$ cat src/rtl/arbiter_rr_if.sv
// Bundle of the signals between the round-robin arbiter and its input/output FIFOs.
// master is the arbiter side; slave is the FIFO side that drives the status flags.
interface arbiter_rr_if #(
  parameter int FIFO_UNITS = 4,
  parameter int DEST_W     = 2
);
  logic [FIFO_UNITS-1:0] fifo_empty;
  logic [DEST_W-1:0]     head_dest0;
  logic [DEST_W-1:0]     head_dest1;
  logic [DEST_W-1:0]     head_dest2;
  logic [DEST_W-1:0]     head_dest3;
  logic [FIFO_UNITS-1:0] fifo_almost_full;
  logic [FIFO_UNITS-1:0] arb_pop;
  logic [FIFO_UNITS-1:0] arb_push;
  logic [1:0]            arb_state;
  logic                  idle;

  modport master (
    input  fifo_empty, head_dest0, head_dest1, head_dest2, head_dest3, fifo_almost_full,
    output arb_pop, arb_push, arb_state, idle
  );

  modport slave (
    output fifo_empty, head_dest0, head_dest1, head_dest2, head_dest3, fifo_almost_full,
    input  arb_pop, arb_push, arb_state, idle
  );
endinterface

$ cat src/rtl/arbiter_rr.sv
// Round-robin arbiter moving words from four input FIFOs to four output FIFOs.
// A grant pops the input FIFO one cycle later and pushes the captured destination one cycle after that.
module arbiter_rr #(
  parameter int FIFO_UNITS = 4,
  parameter int DEST_W     = 2
) (
  input  logic         clk,
  input  logic         reset_L,
  arbiter_rr_if.master bus
);

  typedef enum logic [1:0] {
    ST_IDLE  = 2'b00,
    ST_SERVE = 2'b01,
    ST_STALL = 2'b10,
    ST_BAD   = 2'b11
  } state_t;

  state_t                state_q;
  state_t                state_d;
  logic [1:0]            ptr_q;
  logic [DEST_W-1:0]     dest_q;
  logic [FIFO_UNITS-1:0] pop_q;
  logic [FIFO_UNITS-1:0] push_q;

  logic [DEST_W-1:0]     head_dest [FIFO_UNITS];
  logic [FIFO_UNITS-1:0] pending;
  logic [FIFO_UNITS-1:0] eligible;
  logic                  any_pending;
  logic                  any_eligible;
  logic                  grant;
  logic [1:0]            grant_idx;
  logic                  found;
  logic [1:0]            cand;

  assign head_dest[0] = bus.head_dest0;
  assign head_dest[1] = bus.head_dest1;
  assign head_dest[2] = bus.head_dest2;
  assign head_dest[3] = bus.head_dest3;

  assign pending     = ~bus.fifo_empty;
  assign any_pending = |pending;

  // A FIFO popped this cycle still looks non-empty (its flag lags), so it is masked here.
  always_comb begin
    eligible = '0;
    for (int i = 0; i < FIFO_UNITS; i++) begin
      eligible[i] = pending[i] & ~bus.fifo_almost_full[head_dest[i]] & ~pop_q[i];
    end
  end

  assign any_eligible = |eligible;

  // Search ptr, ptr+1, ptr+2, ptr+3 (mod 4); first eligible candidate wins.
  always_comb begin
    found     = 1'b0;
    grant_idx = ptr_q;
    cand      = ptr_q;
    for (int k = 0; k < FIFO_UNITS; k++) begin
      cand = ptr_q + 2'(k);
      if (!found && eligible[cand]) begin
        found     = 1'b1;
        grant_idx = cand;
      end
    end
  end

  always_comb begin
    state_d = state_q;
    case (state_q)
      ST_IDLE: begin
        if (any_pending) state_d = ST_SERVE;
      end
      ST_SERVE: begin
        if (!any_pending)       state_d = ST_IDLE;
        else if (!any_eligible) state_d = ST_STALL;
      end
      ST_STALL: begin
        if (!any_pending)      state_d = ST_IDLE;
        else if (any_eligible) state_d = ST_SERVE;
      end
      default: state_d = ST_IDLE;
    endcase
  end

  // Grants are evaluated in the cycle the FSM decides to be in SERVE next.
  assign grant = found && (state_d == ST_SERVE);

  always_ff @(posedge clk or negedge reset_L) begin
    if (!reset_L) begin
      state_q <= ST_IDLE;
      ptr_q   <= 2'b00;
      dest_q  <= '0;
      pop_q   <= '0;
      push_q  <= '0;
    end else begin
      state_q <= state_d;
      if (grant) begin
        pop_q  <= FIFO_UNITS'(1) << grant_idx;
        ptr_q  <= grant_idx + 2'd1;
        dest_q <= head_dest[grant_idx];
      end else begin
        pop_q  <= '0;
      end
      // dest_q here is still the value captured with the pop now completing.
      if (|pop_q) push_q <= FIFO_UNITS'(1) << dest_q;
      else        push_q <= '0;
    end
  end

  assign bus.arb_pop   = pop_q;
  assign bus.arb_push  = push_q;
  assign bus.arb_state = state_q;
  assign bus.idle      = (state_q == ST_IDLE) && (push_q == '0);

endmodule

$ cat src/flat_wrapper.sv
// flat-port wrapper written by rule: the top's interface ports become plain ports
module arbiter_rr_flat 
#(
  parameter int FIFO_UNITS = 4,
  parameter int DEST_W     = 2
)
  (clk, reset_L, bus_fifo_empty, bus_head_dest0, bus_head_dest1, bus_head_dest2, bus_head_dest3, bus_fifo_almost_full, bus_arb_pop, bus_arb_push, bus_arb_state, bus_idle);
  arbiter_rr_if #(.FIFO_UNITS(FIFO_UNITS), .DEST_W(DEST_W)) bus_i ();
  input  logic clk;
  input  logic reset_L;
  input wire logic [$bits(bus_i.fifo_empty)-1:0] bus_fifo_empty;
  input wire logic [$bits(bus_i.head_dest0)-1:0] bus_head_dest0;
  input wire logic [$bits(bus_i.head_dest1)-1:0] bus_head_dest1;
  input wire logic [$bits(bus_i.head_dest2)-1:0] bus_head_dest2;
  input wire logic [$bits(bus_i.head_dest3)-1:0] bus_head_dest3;
  input wire logic [$bits(bus_i.fifo_almost_full)-1:0] bus_fifo_almost_full;
  output wire logic [$bits(bus_i.arb_pop)-1:0] bus_arb_pop;
  output wire logic [$bits(bus_i.arb_push)-1:0] bus_arb_push;
  output wire logic [$bits(bus_i.arb_state)-1:0] bus_arb_state;
  output wire logic [$bits(bus_i.idle)-1:0] bus_idle;
  assign bus_i.fifo_empty = bus_fifo_empty;
  assign bus_i.head_dest0 = bus_head_dest0;
  assign bus_i.head_dest1 = bus_head_dest1;
  assign bus_i.head_dest2 = bus_head_dest2;
  assign bus_i.head_dest3 = bus_head_dest3;
  assign bus_i.fifo_almost_full = bus_fifo_almost_full;
  assign bus_arb_pop = bus_i.arb_pop;
  assign bus_arb_push = bus_i.arb_push;
  assign bus_arb_state = bus_i.arb_state;
  assign bus_idle = bus_i.idle;
  arbiter_rr #(.FIFO_UNITS(FIFO_UNITS), .DEST_W(DEST_W)) u_core (.clk(clk), .reset_L(reset_L), .bus(bus_i));
endmodule
$ cat config.mk
export PLATFORM = ihp-sg13g2
export DESIGN_NAME = arbiter_rr_flat
export DESIGN_NICKNAME = d
export VERILOG_FILES = /design/src/rtl/arbiter_rr_if.sv /design/src/rtl/arbiter_rr.sv /design/src/flat_wrapper.sv
export SDC_FILE = /design/constraint.sdc
export NUM_CORES = 1
export LEC_CHECK = 0
export BUFFER_PORTS_ARGS = -buffer_cell sg13g2_buf_2
export CORE_MARGIN = 20
export CORE_UTILIZATION = 35
export CTS_CLUSTER_DIAMETER = 60
export DETAILED_ROUTE_END_ITERATION = 16
export GPL_ROUTABILITY_DRIVEN = 0
export SYNTH_ARGS = -nofsm -noshare
export SYNTH_HDL_FRONTEND = slang
export SYNTH_SLANG_ARGS = --single-unit
export TNS_END_PERCENT = 10
$ cat constraint.sdc
create_clock -name clk -period 3.3 [get_ports clk]
set_clock_uncertainty 0.2 [all_clocks]
set_input_delay 0.66 -clock clk [delete_from_list [all_inputs] [get_ports clk]]
set_output_delay 0.66 -clock clk [all_outputs]
set_load 0.01 [all_outputs]
==> impl_metrics.ini <==
[sta]
timing.final.crit_period_ns = 2.21
period_share = 0.671
max_freq_mhz = 452
rsz0062_at_grt = no
slew_viol_final = 0
setup_ws_ns = 1.09
relSlewSlack = 0.868
timing.hold.ws_ns = 0.0899
drv_fanout = 0
finalSetupTns_ns = 0
worstMarginPinSlew_ns = 0.331
finalHoldViolCount = 0
setup_violations = 0

[finish]
multi_input_area_um2 = 973
n_antenna_cell = 0
final_cells = 144
fillers = 292
drive_above_1_share = 0.236
seq_area_um2 = 686
layout_commonest_cell = buf_2
layout_common_cells = 28 x buf_2, 14 x dfrbpq_1, 10 x nand2_1, 10 x nand2b_1, 10 x o21ai_1
layout.nets = 164
final_area_um2 = 2020
fin_util = 0.451
area_growth_pct = 18.3

[power_and_ir_drop]
clkPwrFrac = 0.088
p_total_uw = 748
comb_power_share = 0.400
powerDensity_nw_per_um2 = 371
p_sw_uw = 227
pwr-share-seq = 0.512
p_leak_nw = 158
p_int_uw = 521
peakVddDrop_mv = 2.33
switching_share = 0.304

[clocking]
clockBufferDepth = 2
htree_levels = 1
clock-sinks = 14
cts_tree = done
cts-hold-fix-buffers = 0
root_buffer = buf_4
cts_buffers = 3
cts_resized = 0
worstSkewPairLatency_ns = 0.17
postCtsSetupBuffers = 0
clkSlewWorstSetupHoldPaths_ns = 0.05

[die]
rows = 17
die_x_um = 110
start_util = 0.381
io_pins = 29
die_h_um = 110
n_tap_cell = 0
dieArea_um2 = 12100
core_area_um2 = 4470

[routing]
wl_per_cell_um = 25.5
first_iter_violations = 42
ant_nets = 0
firstDrtPassIters = 4
num_vias = 896
drcViolationCount = 0
wirelength_mm = 3.67
viasPerCell = 6.22

[placement]
pre_cts_ws_ns = 0.925
dp_hpwl_mm = 3.10
dp_cells = 141
io_buffers = 28
place_area_um2 = 1970

[critical_path]
crit_type = in -> reg
critPathTopFamily = simple AND/OR/NAND/NOR gates
crit_fanout = 8
worstPathCellList = buf_2 -> mux2_1 -> nor4_2 -> nor4_1 -> o21ai_1 -> nand4_1 -> buf_1 -> mux2_1 -> o21ai_1 -> nand2b_1
critPathArrivalTime_ns = 2.07
path_buf_inv = 2
crit_path_start_kind = input pin
critPathSlowestCell = nor4_2
endpoint_kind = register
worstPathRequired_ns = 3.16
cp_slowest_stage_delay_ns = 0.24

[synthesis]
postSynthAreaPerCell_um2 = 15.5
synth_area_leaders = dfrbpq_1 40%, mux2_1 9.6%, nand2b_1 5.3%, o21ai_1 5.3%, nand2_1 4.3%
synth_area_leader_cell = dfrbpq_1
yosysWarnings = 1
synthCells = 110
synth_nets = 128
yosysTopAreaCellShare = 0.402
synth_flop_cell = dfrbpq_1
netlist_area_um2 = 1710
ys_ff_latch = 14
seq_area_frac_synth = 0.402
synth_cell_types = 23

[global_route]
groute.usage.overall = 0.0439
grt_max_degree = 9
grt_pass1_wl_mm = 5.90
antenna_found_initial = 0
grt_pass1_vias = 947
grt_overflow = 0

[outcome]
status = finished clean

[hold_path]
hold_path.class = reg -> reg

[flow_run]
maxCapViolCount = 0
==> Yosys cell counts (2+ instances only) <==
cell type	instances
a21oi_1	5
xnor2_1	2
nand4_1	5
and4_1	3
nand2b_1	10
nand2_1	10
o21ai_1	10
dfrbpq_1	14
and2_1	3
nor4_2	2
nor3_1	8
nor2_1	5
inv_1	6
nor4_1	5
mux2_1	9
or4_1	5
nor2b_1	2
==> final cells by class <==
type,instances,area share
multi-input combinational,89,0.482
sequential,14,0.340
timing repair buffer,32,0.140
clock buffer,3,0.0216
inverter,6,0.0162
==> sequential cells by signal, indices dropped and copies added (netlist names) <==
register,flops
u_core.bus.arb_push,4
u_core.ptr_q,2
u_core.bus.arb_pop,4
u_core.bus.arb_state,2
u_core.dest_q,2
==> cells by family after synthesis <==
family | Yosys count | synth area share
AOI/OAI and AO/OA | 16 | 0.0883
xor gates and xnor gates | 2 | 0.0170
buffers and inverters | 7 | 0.0277
DFF | 14 | 0.402
muxes | 9 | 0.0957
and+or+nand+nor | 62 | 0.369
==> per-layer routing <==
metal | track usage | vias up | wire, um
Metal1 | - | 485 | -
Metal2 | 0.118 | 404 | 2220
Metal3 | 0.0644 | 7 | 1440
Metal4 | 0 | 0 | 16
Metal5 | 0 | - | 0
==> power groups by stage <==
| stage | logic [mW] | registers [mW] | clock network (mW) |
|---|---|---|---|
| 2_1_floorplan | 0.201 | 0.384 | 0 |
| 3_3_place_gp | 0.296 | 0.385 | 0 |
| 3_5_place_dp | 0.302 | 0.387 | 0 |
| 4_1_cts | 0.303 | 0.384 | 0.0685 |
| 5_1_grt | 0.337 | 0.390 | 0.0741 |
| 6_report | 0.299 | 0.383 | 0.0657 |
==> worst paths after layout <==
check                                 startpoint                endpoint  slack, ns  cells after the start
max                            bus_head_dest1[1]        u_core.dest_q[0]       1.09                     10
min                             u_core.dest_q[1]  u_core.bus.arb_push[1]       0.09                      1
max reg2reg                u_core.bus.arb_pop[1]        u_core.dest_q[0]       1.52                      8
min reg2reg                     u_core.dest_q[1]  u_core.bus.arb_push[1]       0.09                      1
max in group asynchronous                reset_L         u_core.ptr_q[1]       1.99                      3
min in group asynchronous                reset_L        u_core.dest_q[1]       0.49                      1
Note: power is estimated with default switching activity, not from simulation.
